[src/rtl/mem_port_arbiter_pkg.sv]
// Shared definitions for the unified-memory port arbiter: FSM encoding,
// default widths and memory access-size encodings.
package mem_port_arbiter_pkg;

  localparam int DEFAULT_WORD_W = 32;
  localparam int DEFAULT_MODE_W = 2;

  typedef enum logic [1:0] {
    IDLE  = 2'd0,
    GNT_I = 2'd1,
    GNT_D = 2'd2,
    DONE  = 2'd3
  } arbState_t;

  localparam logic [1:0] MODE_BYTE = 2'd0;
  localparam logic [1:0] MODE_HALF = 2'd1;
  localparam logic [1:0] MODE_WORD = 2'd2;

  function automatic logic isGrant(input arbState_t s);
    return (s == GNT_I) || (s == GNT_D);
  endfunction

endpackage

[src/rtl/mem_port_arbiter_watchdog.sv]
// Loadable down-counter with enable and clear; expired is high while enabled
// and the count has run out.
module arb_watchdog #(
  parameter int CNT_W = 6
) (
  input  logic             clk,
  input  logic             reset,
  input  logic             load,
  input  logic [CNT_W-1:0] loadValue,
  input  logic             enable,
  input  logic             clear,
  output logic             expired
);

  logic [CNT_W-1:0] count;

  always_ff @(posedge clk) begin
    if (reset || clear) begin
      count <= '0;
    end else if (load) begin
      count <= loadValue;
    end else if (enable && (count != '0)) begin
      count <= count - CNT_W'(1);
    end
  end

  assign expired = enable && (count == '0);

endmodule

[src/rtl/mem_port_arbiter.sv]
// Arbitrates a single-ported unified memory between instruction fetch and
// data access; data wins by default, with a starvation guard and ack watchdog.
module mem_port_arbiter
  import mem_port_arbiter_pkg::*;
#(
  parameter int WORD_W       = DEFAULT_WORD_W,
  parameter int MODE_W       = DEFAULT_MODE_W,
  parameter int STARVE_LIMIT = 4,
  parameter int TIMEOUT      = 64
) (
  input  logic              clk,
  input  logic              reset,
  input  logic              if_req,
  input  logic [WORD_W-1:0] if_addr,
  output logic              if_ready,
  output logic [WORD_W-1:0] if_rdata,
  input  logic              d_req,
  input  logic              d_we,
  input  logic [WORD_W-1:0] d_addr,
  input  logic [WORD_W-1:0] d_wdata,
  input  logic [MODE_W-1:0] d_mode,
  output logic              d_ready,
  output logic [WORD_W-1:0] d_rdata,
  output logic              mem_req,
  output logic              mem_we,
  output logic [WORD_W-1:0] mem_addr,
  output logic [WORD_W-1:0] mem_wdata,
  output logic [MODE_W-1:0] mem_mode,
  input  logic [WORD_W-1:0] mem_rdata,
  input  logic              mem_ack,
  output logic              timeout_err
);

  localparam int STREAK_W = 4;
  localparam int CNT_W    = (TIMEOUT > 1) ? $clog2(TIMEOUT) : 1;
  localparam logic [CNT_W-1:0] WD_LOAD = (TIMEOUT > 0) ? CNT_W'(TIMEOUT - 1) : '0;
  localparam logic [STREAK_W-1:0] STREAK_MAX = STREAK_W'(STARVE_LIMIT);

  arbState_t           state, nextState;
  logic [STREAK_W-1:0] streak, streakNext;
  logic                grantD, grantI, inGrant, complete, wdExpired;
  logic                memReqNext, memWeNext, ifReadyNext, dReadyNext, timeoutNext;
  logic [WORD_W-1:0]   memAddrNext, memWdataNext, ifRdataNext, dRdataNext, compData;
  logic [MODE_W-1:0]   memModeNext;

  // IF is forced through once it has watched STARVE_LIMIT data grants in a row
  assign grantD   = d_req && !(if_req && (streak == STREAK_MAX));
  assign grantI   = if_req && !grantD;
  assign inGrant  = isGrant(state);
  assign complete = inGrant && (mem_ack || wdExpired);

  arb_watchdog #(
    .CNT_W(CNT_W)
  ) u_watchdog (
    .clk      (clk),
    .reset    (reset),
    .load     ((state == IDLE) && (grantD || grantI)),
    .loadValue(WD_LOAD),
    .enable   ((TIMEOUT != 0) && inGrant),
    .clear    (state == DONE),
    .expired  (wdExpired)
  );

  always_ff @(posedge clk) begin
    if (reset) begin
      state <= IDLE;
    end else begin
      state <= nextState;
    end
  end

  always_comb begin
    nextState = state;
    unique case (state)
      IDLE: begin
        if (grantD)      nextState = GNT_D;
        else if (grantI) nextState = GNT_I;
      end
      GNT_I, GNT_D: if (complete) nextState = DONE;
      DONE:         nextState = IDLE;
      default:      nextState = IDLE;
    endcase
  end

  always_comb begin
    memReqNext   = mem_req;
    memWeNext    = mem_we;
    memAddrNext  = mem_addr;
    memWdataNext = mem_wdata;
    memModeNext  = mem_mode;
    streakNext   = streak;
    ifReadyNext  = 1'b0;
    dReadyNext   = 1'b0;
    timeoutNext  = 1'b0;
    ifRdataNext  = if_rdata;
    dRdataNext   = d_rdata;
    compData     = (mem_ack && !mem_we) ? mem_rdata : '0;
    unique case (state)
      IDLE: begin
        if (grantD) begin
          memReqNext   = 1'b1;
          memWeNext    = d_we;
          memAddrNext  = d_addr;
          memWdataNext = d_wdata;
          memModeNext  = d_mode;
          if (!if_req)                 streakNext = '0;
          else if (streak != STREAK_MAX) streakNext = streak + STREAK_W'(1);
        end else if (grantI) begin
          memReqNext   = 1'b1;
          memWeNext    = 1'b0;
          memAddrNext  = if_addr;
          memWdataNext = '0;
          memModeNext  = MODE_W'(MODE_WORD);
          streakNext   = '0;
        end
      end
      GNT_I: begin
        if (complete) begin
          memReqNext  = 1'b0;
          ifReadyNext = 1'b1;
          ifRdataNext = compData;
          timeoutNext = !mem_ack;
        end
      end
      GNT_D: begin
        if (complete) begin
          memReqNext  = 1'b0;
          dReadyNext  = 1'b1;
          dRdataNext  = compData;
          timeoutNext = !mem_ack;
        end
      end
      default: ;
    endcase
  end

  // All outputs are registered; ready/timeout pulses land in the DONE cycle
  always_ff @(posedge clk) begin
    if (reset) begin
      mem_req     <= 1'b0;
      mem_we      <= 1'b0;
      mem_addr    <= '0;
      mem_wdata   <= '0;
      mem_mode    <= '0;
      streak      <= '0;
      if_ready    <= 1'b0;
      d_ready     <= 1'b0;
      timeout_err <= 1'b0;
      if_rdata    <= '0;
      d_rdata     <= '0;
    end else begin
      mem_req     <= memReqNext;
      mem_we      <= memWeNext;
      mem_addr    <= memAddrNext;
      mem_wdata   <= memWdataNext;
      mem_mode    <= memModeNext;
      streak      <= streakNext;
      if_ready    <= ifReadyNext;
      d_ready     <= dReadyNext;
      timeout_err <= timeoutNext;
      if_rdata    <= ifRdataNext;
      d_rdata     <= dRdataNext;
    end
  end

endmodule

[config.mk]
export PLATFORM = ihp-sg13g2
export DESIGN_NAME = mem_port_arbiter
export DESIGN_NICKNAME = d
export VERILOG_FILES = /design/src/rtl/mem_port_arbiter_pkg.sv /design/src/rtl/mem_port_arbiter_watchdog.sv /design/src/rtl/mem_port_arbiter.sv
export SDC_FILE = /design/constraint.sdc
export NUM_CORES = 1
export LEC_CHECK = 0
export BUFFER_PORTS_ARGS = -buffer_cell sg13g2_buf_4
export CORE_MARGIN = 20
export CORE_UTILIZATION = 54
export DETAILED_ROUTE_END_ITERATION = 12
export GPL_ROUTABILITY_DRIVEN = 0
export PLACE_DENSITY = 0.93
export SLEW_MARGIN = 20
export SYNTH_ARGS = -nofsm -noshare
export SYNTH_HDL_FRONTEND = slang
export SYNTH_HIERARCHICAL = 1
export SYNTH_SLANG_ARGS = --single-unit
[constraint.sdc]
create_clock -name clk -period 3 [get_ports clk]
set_input_delay 0.15 -clock clk [delete_from_list [all_inputs] [get_ports clk]]
set_output_delay 0.15 -clock clk [all_outputs]
set_load 0.01 [all_outputs]
# Yosys cells after proc, flatten, opt, wreduce, memory -nomap -nowiden
# Index checks and enable logic that the tools add are counted.
# Widths: inputs -> output; s select.
dict set report word_totals {
  register_bits 147
  in_bits 136
  output_inout_bits 135
}
dict set report classes {
  add_sub_neg 2
  n_eq_ne 8
  mux 24
  bitwise_logic 4
  n_reduce_logical 32
}
# op count
set ops {}
lappend ops {{$mux 32} 5}
lappend ops {{$mux 4} 4}
lappend ops {{$mux 6} 2}
lappend ops {{$mux 2} 5}
lappend ops {{$logic_and 1x1->1} 8}
lappend ops {{$reduce_and 2->1} 4}
lappend ops {{$logic_not 6->1} 1}
lappend ops {{$mux 1} 6}
lappend ops {{$pmux 2 s3} 1}
lappend ops {{$reduce_and 3->1} 2}
lappend ops {{$reduce_bool 2->1} 3}
lappend ops {{$reduce_bool 6->1} 1}
lappend ops {{$reduce_or 2->1} 3}
lappend ops {{$sub 6x1->6 const B} 1}
lappend ops {{$add 4x1->4 const B} 1}
lappend ops {{$eq 2x2->1 const B} 2}
lappend ops {{$eq 4x3->1 const B} 1}
lappend ops {{$logic_not 1->1} 4}
lappend ops {{$logic_or 1x1->1} 4}
lappend ops {{$ne 4x3->1 const B} 1}
lappend ops {{$not 1->1} 4}
lappend ops {{$ne 3x2->1 const B} 1}
lappend ops {{$ne 3x3->1 const B} 1}
lappend ops {{$reduce_or 3->1} 1}
lappend ops {{other kinds (4)} 4}

# Logic depth before layout (Yosys ltp)
# Gate-level depths: netlist (run 1).
dict set report logic_depth {
  ltp_word 9
  ltp_mapped 10
}

# Cells and area by module
# The synthesis (run 1) kept the hierarchy.
# mod instances cells_each area_per_inst_um2 seq_area_each_um2
set modules_own_cells {}
lappend modules_own_cells {mem_port_arbiter 1 681 11447.0 6907.4}
lappend modules_own_cells {arb_watchdog 1 46 676.8 293.9}

# Worst setup path after synthesis (run 1)
# Ideal clock, no wire load.
dict set report synth_path {
  path_type {register to register}
  start {register state[1]}
  end {register if_rdata[13]}
  t_arrival_ps 1170
  required_time_ps 2874
  path_slack_ps 1704
  path_stages_with_launch 11
  path_buffers 2
  period_less_slack_ps 1296
  path_cell_list {dfrbpq_1 -> nor2b_1 -> or2_1 -> nand2b_2 -> nor3_1 -> nor2_1 -> nand2b_1 -> buf_1 -> buf_1 -> nand2_1 -> a21oi_1}
}
dict set report synth_between {
  elab_chain_len 6
  elab_cells_between_ends 7
  classes_between {eq/ne: 2; reduce/logical: 5}
}
# item line
set synth_rtl {}
lappend synth_rtl {{start, declared} mem_port_arbiter.sv:39} ;# arbState_t state, nextState;
lappend synth_rtl {{start signal, assigned} mem_port_arbiter.sv:68} ;# state <= nextState;
lappend synth_rtl {{$eq 2x1->1 / $eq 2x2->1 (equally long branches)} mem_port_arbiter_pkg.sv:20} ;# return (s == GNT_I) || (s == GNT_D);
lappend synth_rtl {{$logic_or 1x1->1 *} mem_port_arbiter_pkg.sv:20}
lappend synth_rtl {{named net inGrant} mem_port_arbiter.sv:41} ;# logic grantD, grantI, inGrant, complete, wdExpired;
lappend synth_rtl {{$logic_and 1x1->1 *} mem_port_arbiter_watchdog.sv:27} ;# assign expired = enable && (count == '0);
lappend synth_rtl {{named net wdExpired} mem_port_arbiter.sv:41}
lappend synth_rtl {{$logic_or 1x1->1 *} mem_port_arbiter.sv:50} ;# assign complete = inGrant && (mem_ack || wdExpired);
lappend synth_rtl {{$logic_and 1x1->1 *} mem_port_arbiter.sv:50}
lappend synth_rtl {{$reduce_and 2->1 (no line) *} n/a}
lappend synth_rtl {{end signal, assigned} mem_port_arbiter.sv:161} ;# if_rdata <= ifRdataNext;
lappend synth_rtl {{end, declared} mem_port_arbiter.sv:16} ;# output logic [WORD_W-1:0] if_rdata,
# Mark *: on every way through the listed nets, which the timed path passes. The rest lies on a longest branch.
# A chain may end at the register's enable or synchronous reset.

# Worst setup path in the final report (run 1)
dict set report layout_path {
  start {register state[0]}
  end {register d_rdata[0]}
}
dict set report layout_between {
  elab_chain_len 6
  elab_cells_between_ends 7
  classes_between {eq/ne: 2; reduce/logical: 5}
}
# item line
set layout_rtl {}
lappend layout_rtl {{$eq 2x1->1 / $eq 2x2->1 (equally long branches)} mem_port_arbiter_pkg.sv:20}
lappend layout_rtl {{$logic_or 1x1->1 *} mem_port_arbiter_pkg.sv:20}
lappend layout_rtl {{named net inGrant} mem_port_arbiter.sv:41}
lappend layout_rtl {{$logic_and 1x1->1 *} mem_port_arbiter_watchdog.sv:27}
lappend layout_rtl {{named net wdExpired} mem_port_arbiter.sv:41}
lappend layout_rtl {{$logic_or 1x1->1 *} mem_port_arbiter.sv:50}
lappend layout_rtl {{$logic_and 1x1->1 *} mem_port_arbiter.sv:50}
lappend layout_rtl {{$reduce_and 2->1 (no line) *} n/a}
lappend layout_rtl {{end signal, assigned} mem_port_arbiter.sv:162} ;# d_rdata <= dRdataNext;
lappend layout_rtl {{end, declared} mem_port_arbiter.sv:23} ;# output logic [WORD_W-1:0] d_rdata,
# Marks and branches as above.

==> flow_metrics.env, run 1 <==
export IMPL_status="finished, violations left"
export IMPL_violations="fanout limit"
export IMPL_track_usage_pct=18.7
export IMPL_postRouteAntennaNets=0
export IMPL_leakagePower_nw=331
export IMPL_h_tree_depth=5
export IMPL_r2r_cells=10
export IMPL_drive_above_1_share_pct=24.0
export IMPL_r2r_start="state[0]$_SDFFE_PP0P_"
export IMPL_drt_iter0_drc=1415
export IMPL_pin_count=271
export IMPL_crit_required_ps=3210
export IMPL_cts_max_path_buffers=3
export IMPL_dpl_cell_area_um2=17100
export IMPL_grt_overflow_total=0
export IMPL_setup_ws_ps=693
export IMPL_vias=8843
export IMPL_n_tap_cell=0
export IMPL_final_area_um2=20800
export IMPL_worstMarginPinSlew_ps=554
export IMPL_synthTopCellsByArea="dfrbpq_1, nand2_1, a21oi_1, o21ai_1, nand3_1"
export IMPL_synth_top_area_share_pct=59.4
export IMPL_ys_types=29
export IMPL_powerDensity_nw_per_um2=292
export IMPL_hold_viol=0
export IMPL_hpwl_um=25700
export IMPL_viasPerCell=6.55
export IMPL_timing_final_crit_share_pct=76.9
export IMPL_cts_tree="built"
export IMPL_worstPathMaxFanout=8
export IMPL_worstReg2RegEnd="d_rdata[0]$_SDFFE_PP0P_"
export IMPL_synthesis_area_um2=12100
export IMPL_ff2ff_setup_slack_ps=690
export IMPL_ir_drop_mv=4.83
export IMPL_clk_pin_slew_ps=30
export IMPL_start_kind="flop"
export IMPL_final_nets=1476
export IMPL_post_cts_resized=0
export IMPL_syn_inst=727
export IMPL_crit_type="flop to flop"
export IMPL_seq_area_frac_synth_pct=59.4
export IMPL_core_area_um2=21400
export IMPL_cts_root_buf="buf_8"
export IMPL_drcViolationCount=0
export IMPL_crit_arrival_ps=2520
export IMPL_numCtsBuffers=49
export IMPL_cts_hold_buf=134
export IMPL_cts_setup_buffers=0
export IMPL_setup_violations=0
export IMPL_post_place_ws_ps=1170
export IMPL_worstHoldPathType="input port to flop"
export IMPL_wl_um=51600
export IMPL_synth_top_area_cell="dfrbpq_1"
export IMPL_synth_seq_cells=147
export IMPL_fin_skew_ps=9.67
export IMPL_power_w=0.00609
export IMPL_dieWidth_um=190
export IMPL_grt_pass1_vias=8527
export IMPL_die_h_um=190
export IMPL_crit_path_end_kind="flop"
export IMPL_grt_setup_unrepaired="no"
export IMPL_endpoint="d_rdata[0]$_SDFFE_PP0P_"
export IMPL_startpoint="state[0]$_SDFFE_PP0P_"
export IMPL_antenna_found_initial=0
export IMPL_area_delta_synth_final_pct=72.0
export IMPL_slew_violations=0
export IMPL_clk_latency_ps=370
export IMPL_grt_max_degree=17
export IMPL_clock_sinks=147
export IMPL_first_pass_iters=5
export IMPL_row_count=38
export IMPL_ys_warn_count=4
export IMPL_final_min_clock_period_ps=2310
export IMPL_die_area_um2=36000
export IMPL_cap_viol_max_count=0
export IMPL_io_buffers=270
export IMPL_max_freq_ghz=0.433
export IMPL_timing_setup_tns_ps=0
export IMPL_n_antenna_cell=0
export IMPL_avgSynthCellArea_um2=16.7
export IMPL_wl_per_cell_um=38.2
export IMPL_relSlewSlack_pct=77.9
export IMPL_final_util_pct=97.2
export IMPL_drv_fanout=1
export IMPL_grt_pass1_wl_um=74200
export IMPL_initial_utilization_pct=56.5
## registers in the layout (all words and copies together), names as in the netlist
register	cells
d_ready	1
mem_mode	2
streak	4
mem_wdata	32
state	2
if_rdata	32
mem_we	1
if_ready	1
d_rdata	32
timeout_err	1
mem_req	1
mem_addr	32
u_watchdog/count	6
## routing by layer
metal   share of wire (%)  wire length (um)  vias up  global-route usage [%]
Metal4                 13              6530       18                    4.29
Metal1                  -                 -     3624                       -
Metal5               0.15                75        -                  0.0387
Metal2                 49             25300     4334                    49.5
Metal3                 38             19600      867                    24.4
## where the power goes
part           switching [W]  total, W  internal (W)
clock               0.000794   0.00239       0.00159
sequential         0.0000755   0.00290       0.00282
combinational       0.000402  0.000804      0.000402
## area by class of cell
cell class	instances	area, um2
clock buffers	49	1500
clock inverters	13	70.8
fillers	235	593
inverters	108	593
multi-input cells	414	3800
flip-flops and latches	147	7200
tie cells	153	1110
repair buffers	467	6560
## synthesized netlist by cell type
| master | count |
|---|---|
| buf_4 | 3 |
| nor2_1 | 14 |
| a221oi_1 | 36 |
| tiehi | 2 |
| nand2_1 | 101 |
| nand2b_1 | 5 |
| nand2b_2 | 1 |
| o21ai_1 | 74 |
| nand2_2 | 1 |
| nor2_2 | 1 |
| dfrbpq_1 | 147 |
| nor2b_1 | 9 |
| nand4_1 | 4 |
| or4_1 | 1 |
| and2_1 | 3 |
| and3_1 | 2 |
| buf_1 | 32 |
| or2_1 | 6 |
| nand3_1 | 65 |
| a21oi_1 | 78 |
| buf_8 | 3 |
| nand3b_1 | 4 |
| or3_1 | 2 |
| nor3_1 | 4 |
| inv_1 | 107 |
| buf_2 | 18 |
| nor4_1 | 2 |
| nor3_2 | 1 |
| inv_4 | 1 |
## worst min-delay path by stage
stage / startpoint / to / slack [ps] / depth (start not counted)
after CTS: d_mode[1] / mem_mode[1]$_SDFFE_PP0P_ / 80 / 4
final: d_mode[1] / mem_mode[1]$_SDFFE_PP0P_ / 140 / 4
after global routing: d_mode[1] / mem_mode[1]$_SDFFE_PP0P_ / 120 / 4
after floorplan: mem_ack / timeout_err$_SDFF_PP0_ / 210 / 1
after detailed placement: mem_wdata[24]$_SDFFE_PP0P_ / mem_wdata[24]$_SDFFE_PP0P_ / 280 / 2
after global placement: mem_wdata[14]$_SDFFE_PP0P_ / mem_wdata[14]$_SDFFE_PP0P_ / 270 / 2
## stage by stage
stage | hold slack [ps] | cells
6_report | 140 | 1351
3_3_place_gp | 274 | 1155
4_1_cts | 75.1 | 1351
2_1_floorplan | 209 | 878
5_1_grt | 124 | 1351
3_5_place_dp | 278 | 1155
## cells by family (layout without fill, tap and decap cells)
| kind of cell | count (synthesis) | after routing | share of synthesized area, % |
|---|---|---|---|
| AOI/OAI and AO/OA | 188 | 188 | 15.7 |
| buffers and inverters | 164 | 637 | 9.10 |
| DFF | 147 | 147 | 59.4 |
| other | 2 | 153 | 0.120 |
| and+or+nand+nor | 226 | 226 | 15.7 |
## layout by cell type (no fill, tap or decap)
cell	n
nor3_2	1
nor4_1	2
a221oi_1	36
buf_8	33
o21ai_1	74
or4_1	1
buf_16	16
nor3_1	4
nor2_2	1
or3_1	2
inv_1	120
and2_1	3
or2_1	6
nand4_1	4
nor2b_1	9
dfrbpq_1	147
nand3_1	65
nand3b_1	4
dlygate4sd3_1	134
tiehi	153
nor2_1	14
nand2_1	101
a21oi_1	78
buf_4	270
inv_4	1
buf_1	63
nand2b_2	1
and3_1	2
nand2b_1	5
nand2_2	1
## worst max-delay path, stage by stage (launching register included)
cell      delay, ps
dfrbpq_1        240
nor2b_1         230
or2_1           150
nand2b_2        140
nor3_1          160
nor2_1          120
nor2b_1         280
buf_1           260
buf_1           240
nand3_1         180
a21oi_1         160
Note: power is estimated with default switching activity, not from simulation.
==> inputs of run 2 (changes only) <==
--- a/config.mk
+++ b/config.mk
@@ -5,12 +5,13 @@
 export SDC_FILE = /design/constraint.sdc
 export NUM_CORES = 1
 export LEC_CHECK = 0
+export ABC_AREA = 1
 export BUFFER_PORTS_ARGS = -buffer_cell sg13g2_buf_4
 export CORE_MARGIN = 20
-export CORE_UTILIZATION = 54
+export CORE_UTILIZATION = 52
 export DETAILED_ROUTE_END_ITERATION = 12
 export GPL_ROUTABILITY_DRIVEN = 0
-export PLACE_DENSITY = 0.93
+export PLACE_DENSITY = 0.88
 export SLEW_MARGIN = 20
 export SYNTH_ARGS = -nofsm -noshare
 export SYNTH_HDL_FRONTEND = slang
==> constraint.sdc (replaced) <==
create_clock -name clk -period 2.3 [get_ports clk]
set_input_delay 0.115 -clock clk [delete_from_list [all_inputs] [get_ports clk]]
set_output_delay 0.115 -clock clk [all_outputs]
set_load 0.01 [all_outputs]
==> run 2 against run 1 <==
  * The run still ends with fanout limit unresolved
  * First-iteration DRC count down 47%
  * Via count down 7.3%
  * Highest routed layer unchanged
  * Clock-buffer cell count unchanged
  * Largest power group unchanged
  * Power up 68%
  * Global-route usage down 5.4 points
  * Die area up 15%
  * Clock power up 28%
  * Critical path depth unchanged
  * Setup slack worse by 240 ps
  * Register-to-register slack worse by 240 ps
==> flow_metrics.env, run 2 <==
export IMPL_status="finished, violations left"
export IMPL_violations="fanout limit"
export IMPL_avgSynthCellArea_um2=16.3
export IMPL_antenna_found_initial=0
export IMPL_wl_metal3_um=18200
export IMPL_vias=8200
export IMPL_track_usage_pct=13.3
export IMPL_dp_cells=1296
export IMPL_viasPerCell=5.74
export IMPL_r2r_start="state[1]$_SDFFE_PP0P_"
export IMPL_setup_violations=0
export IMPL_fin_cells=1428
export IMPL_h_tree_depth=5
export IMPL_crit_arrival_ps=2100
export IMPL_die_h_um=203
export IMPL_first_pass_iters=5
export IMPL_min_to="mem_addr[25]$_SDFFE_PP0P_"
export IMPL_cts_root_buf="buf_8"
export IMPL_row_count=42
export IMPL_dieWidth_um=203
export IMPL_synthMuxAreaShare_pct=0
export IMPL_clock_sinks=147
export IMPL_seq_area_frac_synth_pct=51.8
export IMPL_r2r_cells=10
export IMPL_cts_setup_buffers=0
export IMPL_grt_pass1_vias=8075
export IMPL_clk_latency_ps=370
export IMPL_cts_tree="built"
export IMPL_crit_type="flop to flop"
export IMPL_pwr_share_clk_pct=29.8
export IMPL_final_nets=1553
export IMPL_ir_drop_mv=12.2
export IMPL_hold_ws_ps=27.9
export IMPL_fill_cells=906
export IMPL_drcViolationCount=0
export IMPL_final_cell_mix="buf_4, tiehi, dfrbpq_1, a21oi_1, o21ai_1"
export IMPL_postRouteAntennaNets=0
export IMPL_n_tap_cell=0
export IMPL_hold_depth=5
export IMPL_synth_commonest_cells="dfrbpq_1, a21oi_1, o21ai_1"
export IMPL_synth_xor_area_share_pct=0.209
export IMPL_synthesis_area_um2=13900
export IMPL_synth_compound_area_share_pct=16.3
export IMPL_worstHoldPathType="input port to flop"
export IMPL_fin_skew_ps=13.2
export IMPL_slew_violations=0
export IMPL_ff2ff_setup_slack_ps=450
export IMPL_swShare_pct=25.9
export IMPL_final_min_clock_period_ps=1850
export IMPL_ys_warn_count=4
export IMPL_metal4_length_um=2970
export IMPL_hold_viol=0
export IMPL_powerDensity_nw_per_um2=484
export IMPL_timing_setup_tns_ps=0
export IMPL_initial_utilization_pct=53.6
export IMPL_p_switching_w=0.00264
export IMPL_cts_max_path_buffers=3
export IMPL_power_w=0.0102
export IMPL_synthTopCellsByArea="dfrbpq_1, a21oi_1, o21ai_1, nand2_1, buf_16"
export IMPL_synth_comb_area_leader="simple AND/OR/NAND/NOR gates"
export IMPL_n_antenna_cell=0
export IMPL_worstPathMaxFanout=8
export IMPL_crit_required_ps=2560
export IMPL_grt_setup_unrepaired="no"
export IMPL_final_util_pct=81.4
export IMPL_metal2Wirelength_um=21700
export IMPL_area_delta_synth_final_pct=51.8
export IMPL_hpwl_um=27200
export IMPL_synth_top_flop_cell="dfrbpq_1"
export IMPL_worstMarginPinSlew_ps=448
export IMPL_power_internal_w=0.00757
export IMPL_numCtsBuffers=49
export IMPL_relSlewSlack_pct=82.1
export IMPL_clk_pin_slew_ps=30
export IMPL_hp_start="if_addr[25]"
export IMPL_die_area_um2=41400
export IMPL_grt_pass1_wl_um=62400
export IMPL_top_layer="Metal5"
export IMPL_synth_top_area_cell="dfrbpq_1"
export IMPL_max_freq_ghz=0.541
export IMPL_ys_types=25
export IMPL_cap_viol_max_count=0
export IMPL_grt_overflow_total=0
export IMPL_synth_seq_cells=147
export IMPL_start_kind="flop"
export IMPL_synth_simple_area_share_pct=20.0
export IMPL_wl_um=42900
export IMPL_io_buffers=270
export IMPL_syn_inst=852
export IMPL_core_area_um2=25900
export IMPL_layout_commonest_cell="buf_4"
export IMPL_drive_above_1_share_pct=27.9
export IMPL_grt_max_degree=17
export IMPL_worstReg2RegEnd="mem_addr[8]$_SDFFE_PP0P_"
export IMPL_crit_path_end_kind="flop"
export IMPL_drv_fanout=1
export IMPL_synth_top_area_share_pct=51.8
export IMPL_p_comb_share_pct=25.3
export IMPL_wl_per_cell_um=30.0
export IMPL_leakagePower_nw=525
export IMPL_power_frac_seq_pct=44.8
export IMPL_timing_final_crit_share_pct=80.4
export IMPL_yosysMostFrequentCell="dfrbpq_1"
export IMPL_pin_count=271
export IMPL_drt_iter0_drc=752
run 2: changes by cell type after synthesis, sizes merged, moves of 3 or more:
cell	delta
a21oi	+67
a221oi	-36
nand2	+34
buf	+9
nand2b	-5
inv	-37
and2	-3
nand3b	-4
nor3	-3
nor2	+45
o21ai	+30
nor2b	+65
or2	-6
nand3	-25
run 2: cell type report:
cell class                      instances  area, um2  area share (%)
Timing Repair Buffer                  428       5700            27.0
Inverter                               71        432            2.05
Tie cell                              153       1110            5.26
Sequential cell                       147       7200            34.1
Clock buffer                           49       1500            7.13
Multi-Input combinational cell        567       5070            24.0
Clock inverter                         13       70.8           0.336
run 2: repair_timing:
item | 4_1_cts | 5_1_grt
endpoints found under the hold margin | 87 | 4
hold buffers | 63 | 7
gates resized for setup | 0 | 0
run 2: worst max-delay path, stage by stage, from the launching register on:
cell and delay [ps]:
dfrbpq_1 210, nor2_2 130, o21ai_1 250, inv_8 80
buf_1 160, buf_1 180, buf_1 170, nand2_1 80
nor2b_1 60, dlygate4sd3_1 390, nor2b_2 30
run 2: worst max path at each step:
stage                                     startpoint                          endpoint  slack [ps]  cells after the start
floorplan                      state[1]$_SDFFE_PP0P_  u_watchdog/count[4]$_SDFFE_PP0P_        1070                     12
global placement    u_watchdog/count[1]$_SDFFE_PP0P_          d_rdata[30]$_SDFFE_PP0P_         700                      9
detailed placement  u_watchdog/count[1]$_SDFFE_PP0P_          d_rdata[21]$_SDFFE_PP0P_         640                      9
CTS                 u_watchdog/count[1]$_SDFFE_PP0P_          d_rdata[22]$_SDFFE_PP0P_         610                      9
global route                   state[1]$_SDFFE_PP0P_          mem_addr[8]$_SDFFE_PP0P_         360                     10
finish                         state[1]$_SDFFE_PP0P_          mem_addr[8]$_SDFFE_PP0P_         450                     10
run 2: logic make-up after synthesis:
group	Yosys count
flops	147
xor+xnor	2
compound gates	249
other cells	2
simple gates	316
buf+inv	136
run 2: through the flow:
| step | worst slack [ps] | cell area [um2] |
|---|---|---|
| after floorplan | 1070 | 15000 |
| after global placement | 704 | 18400 |
| after detailed placement | 641 | 18400 |
| after CTS | 614 | 21000 |
| after global routing | 363 | 21100 |
| final | 451 | 21100 |
run 2: routing by layer:
layer	track usage (%)	vias to the layer above
Metal1	-	3880
Metal2	34.1	3854
Metal3	19.8	456
Metal4	1.19	10
Metal5	0	-
run 2: power by group through the flow:
stage,logic [W],registers (W),clock network [W]
floorplan,0.00139,0.00461,0
global placement,0.00226,0.00455,0
detailed placement,0.00232,0.00457,0
CTS,0.00243,0.00455,0.00301
global route,0.00277,0.00461,0.00317
finish,0.00258,0.00458,0.00305
==> inputs of run 3 (changes only) <==
==> constraint.sdc (replaced) <==
create_clock -name clk -period 1.82 [get_ports clk]
set_input_delay 0.091 -clock clk [delete_from_list [all_inputs] [get_ports clk]]
set_output_delay 0.091 -clock clk [all_outputs]
set_load 0.01 [all_outputs]
==> run 3 against run 2 <==
  * The flow still finishes with violations (fanout limit)
  * Worst hold slack got worse by 16 ps
  * Clock power up 26%
  * Setup slack got worse by 330 ps
  * Clock skew down 8.4 ps
  * Utilization grew 2.3 points
  * Sequential power rose by 26%
  * Final area rose by 2.8%
  * Critical path depth decreased by 1
  * Sequential share of layout area is 0.92 points lower
  * Via count up 1.9%
  * First-iteration DRC count is 10% lower
  * Non-clock buffer count is 40 higher
  * Critical path type unchanged
==> flow_metrics.env, run 3 (synthesis gave the netlist of run 2 again) <==
export IMPL_status="finished, violations left"
export IMPL_violations="fanout limit"
export IMPL_crit_type="flop to flop"
export IMPL_top_usage_layer="Metal2"
export IMPL_start_kind="flop"
export IMPL_power_w=0.0130
export IMPL_cts_setup_buffers=0
export IMPL_final_area_um2=21700
export IMPL_drv_fanout=1
export IMPL_timing_final_crit_share_pct=93.4
export IMPL_post_place_ws_ps=345
export IMPL_crit_path_end_kind="flop"
export IMPL_dieWidth_um=203
export IMPL_r2r_start="state[1]$_SDFFE_PP0P_"
export IMPL_core_area_um2=25900
export IMPL_die_h_um=203
export IMPL_multi_input_area_um2=5070
export IMPL_crit_arrival_ps=1950
export IMPL_initial_utilization_pct=53.6
export IMPL_leakagePower_nw=512
export IMPL_min_to="mem_addr[19]$_SDFFE_PP0P_"
export IMPL_p_switching_w=0.00335
export IMPL_n_tap_cell=0
export IMPL_grtUsagemetal2_pct=36.3
export IMPL_hold_viol=0
export IMPL_track_usage_pct=13.8
export IMPL_setup_ws_ps=119
export IMPL_area_delta_synth_final_pct=56.1
export IMPL_timing_setup_tns_ps=0
export IMPL_r2r_cells=9
export IMPL_worstPathMaxFanout=8
export IMPL_drt_iter0_drc=676
export IMPL_cts_max_path_buffers=3
export IMPL_post_cts_resized=0
export IMPL_pin_count=271
export IMPL_worstHoldPathType="input port to flop"
export IMPL_first_pass_iters=5
export IMPL_slew_violations=0
export IMPL_antenna_found_initial=0
export IMPL_wl_per_cell_um=30.0
export IMPL_io_buffers=270
export IMPL_n_antenna_cell=0
export IMPL_layout_commonest_cell="buf_4"
export IMPL_seqCellArea_um2=7200
export IMPL_grt_pass1_wl_um=64500
export IMPL_ff2ff_setup_slack_ps=120
export IMPL_setup_violations=0
export IMPL_fin_skew_ps=4.80
export IMPL_postRouteAntennaNets=0
export IMPL_drive_above_1_share_pct=27.7
export IMPL_power_internal_w=0.00967
export IMPL_h_tree_depth=5
export IMPL_die_area_um2=41400
export IMPL_crit_required_ps=2070
export IMPL_fill_cells=814
export IMPL_ir_drop_mv=10.0
export IMPL_cts_hold_buf=99
export IMPL_worstMarginPinSlew_ps=379
export IMPL_grt_max_degree=17
export IMPL_wl_um=44000
export IMPL_drcViolationCount=0
export IMPL_hold_depth=5
export IMPL_grt_pass1_vias=8240
export IMPL_hold_ws_ps=11.4
export IMPL_powerDensity_nw_per_um2=601
export IMPL_worstReg2RegEnd="mem_addr[9]$_SDFFE_PP0P_"
export IMPL_grt_overflow_total=0
export IMPL_numCtsBuffers=49
export IMPL_max_freq_ghz=0.588
export IMPL_swShare_pct=25.7
export IMPL_power_frac_seq_pct=44.4
export IMPL_dpl_cell_area_um2=18500
export IMPL_clock_sinks=147
export IMPL_viasPerCell=5.69
export IMPL_final_min_clock_period_ps=1700
export IMPL_hp_start="if_addr[19]"
export IMPL_final_cell_mix="buf_4, tiehi, dfrbpq_1, a21oi_1, o21ai_1"
export IMPL_relSlewSlack_pct=84.9
export IMPL_clk_pin_slew_ps=30
export IMPL_pwr_share_clk_pct=29.5
export IMPL_cts_tree="built"
export IMPL_p_comb_share_pct=26.1
export IMPL_cap_viol_max_count=0
export IMPL_vias=8359
export IMPL_row_count=42
export IMPL_hpwl_um=27200
export IMPL_metal3_usage_pct=20.0
export IMPL_cts_root_buf="buf_8"
export IMPL_final_nets=1593
export IMPL_clk_latency_ps=370
export IMPL_globalRoutemetal4Util_pct=1.02
export IMPL_grt_setup_unrepaired="no"
## run 3: worst max-delay path by stage
stage	startpoint	to	slack [ps]	cells after the start
2_1_floorplan	state[1]$_SDFFE_PP0P_	u_watchdog/count[4]$_SDFFE_PP0P_	590	12
3_3_place_gp	u_watchdog/count[1]$_SDFFE_PP0P_	d_rdata[19]$_SDFFE_PP0P_	400	9
3_5_place_dp	u_watchdog/count[1]$_SDFFE_PP0P_	d_rdata[19]$_SDFFE_PP0P_	340	9
4_1_cts	streak[2]$_SDFFE_PP0P_	mem_addr[24]$_SDFFE_PP0P_	190	11
5_1_grt	state[1]$_SDFFE_PP0P_	mem_addr[9]$_SDFFE_PP0P_	20	9
6_report	state[1]$_SDFFE_PP0P_	mem_addr[9]$_SDFFE_PP0P_	120	9
## run 3: cell type report
| type | count | area share, % |
|---|---|---|
| inverter | 71 | 1.99 |
| timing repair buffer | 468 | 29.0 |
| multi-input combinational | 567 | 23.4 |
| clock inverter | 13 | 0.326 |
| sequential | 147 | 33.2 |
| clock buffer | 49 | 6.94 |
| tie | 153 | 5.12 |
## run 3: power by group through the flow
stage | clock network, W | registers, W | logic, W
after global placement | 0 | 0.00574 | 0.00290
after global routing | 0.00400 | 0.00583 | 0.00364
after floorplan | 0 | 0.00582 | 0.00176
final | 0.00384 | 0.00579 | 0.00340
after CTS | 0.00381 | 0.00574 | 0.00323
after detailed placement | 0 | 0.00577 | 0.00297
## run 3: metrics by stage
stage | util, % | std cells
6_report | 83.7 | 1468
5_1_grt | 83.7 | 1468
3_3_place_gp | 71.2 | 1305
4_1_cts | 83.5 | 1466
2_1_floorplan | - | 1003
3_5_place_dp | 71.2 | 1305
## run 3: metal layers
metal	part of all wire, %	wire, um
Metal2	51	22600
Metal3	41	18200
Metal4	7.3	3230
Metal5	0.041	18
## run 3: critical path, cell delays in order (launching register included)
cell	delay, ps
dfrbpq_1	220
nor2_2	140
o21ai_1	230
inv_8	50
buf_1	170
buf_1	190
nand2_1	80
nor2b_1	70
dlygate4sd3_1	400
nor2b_2	30
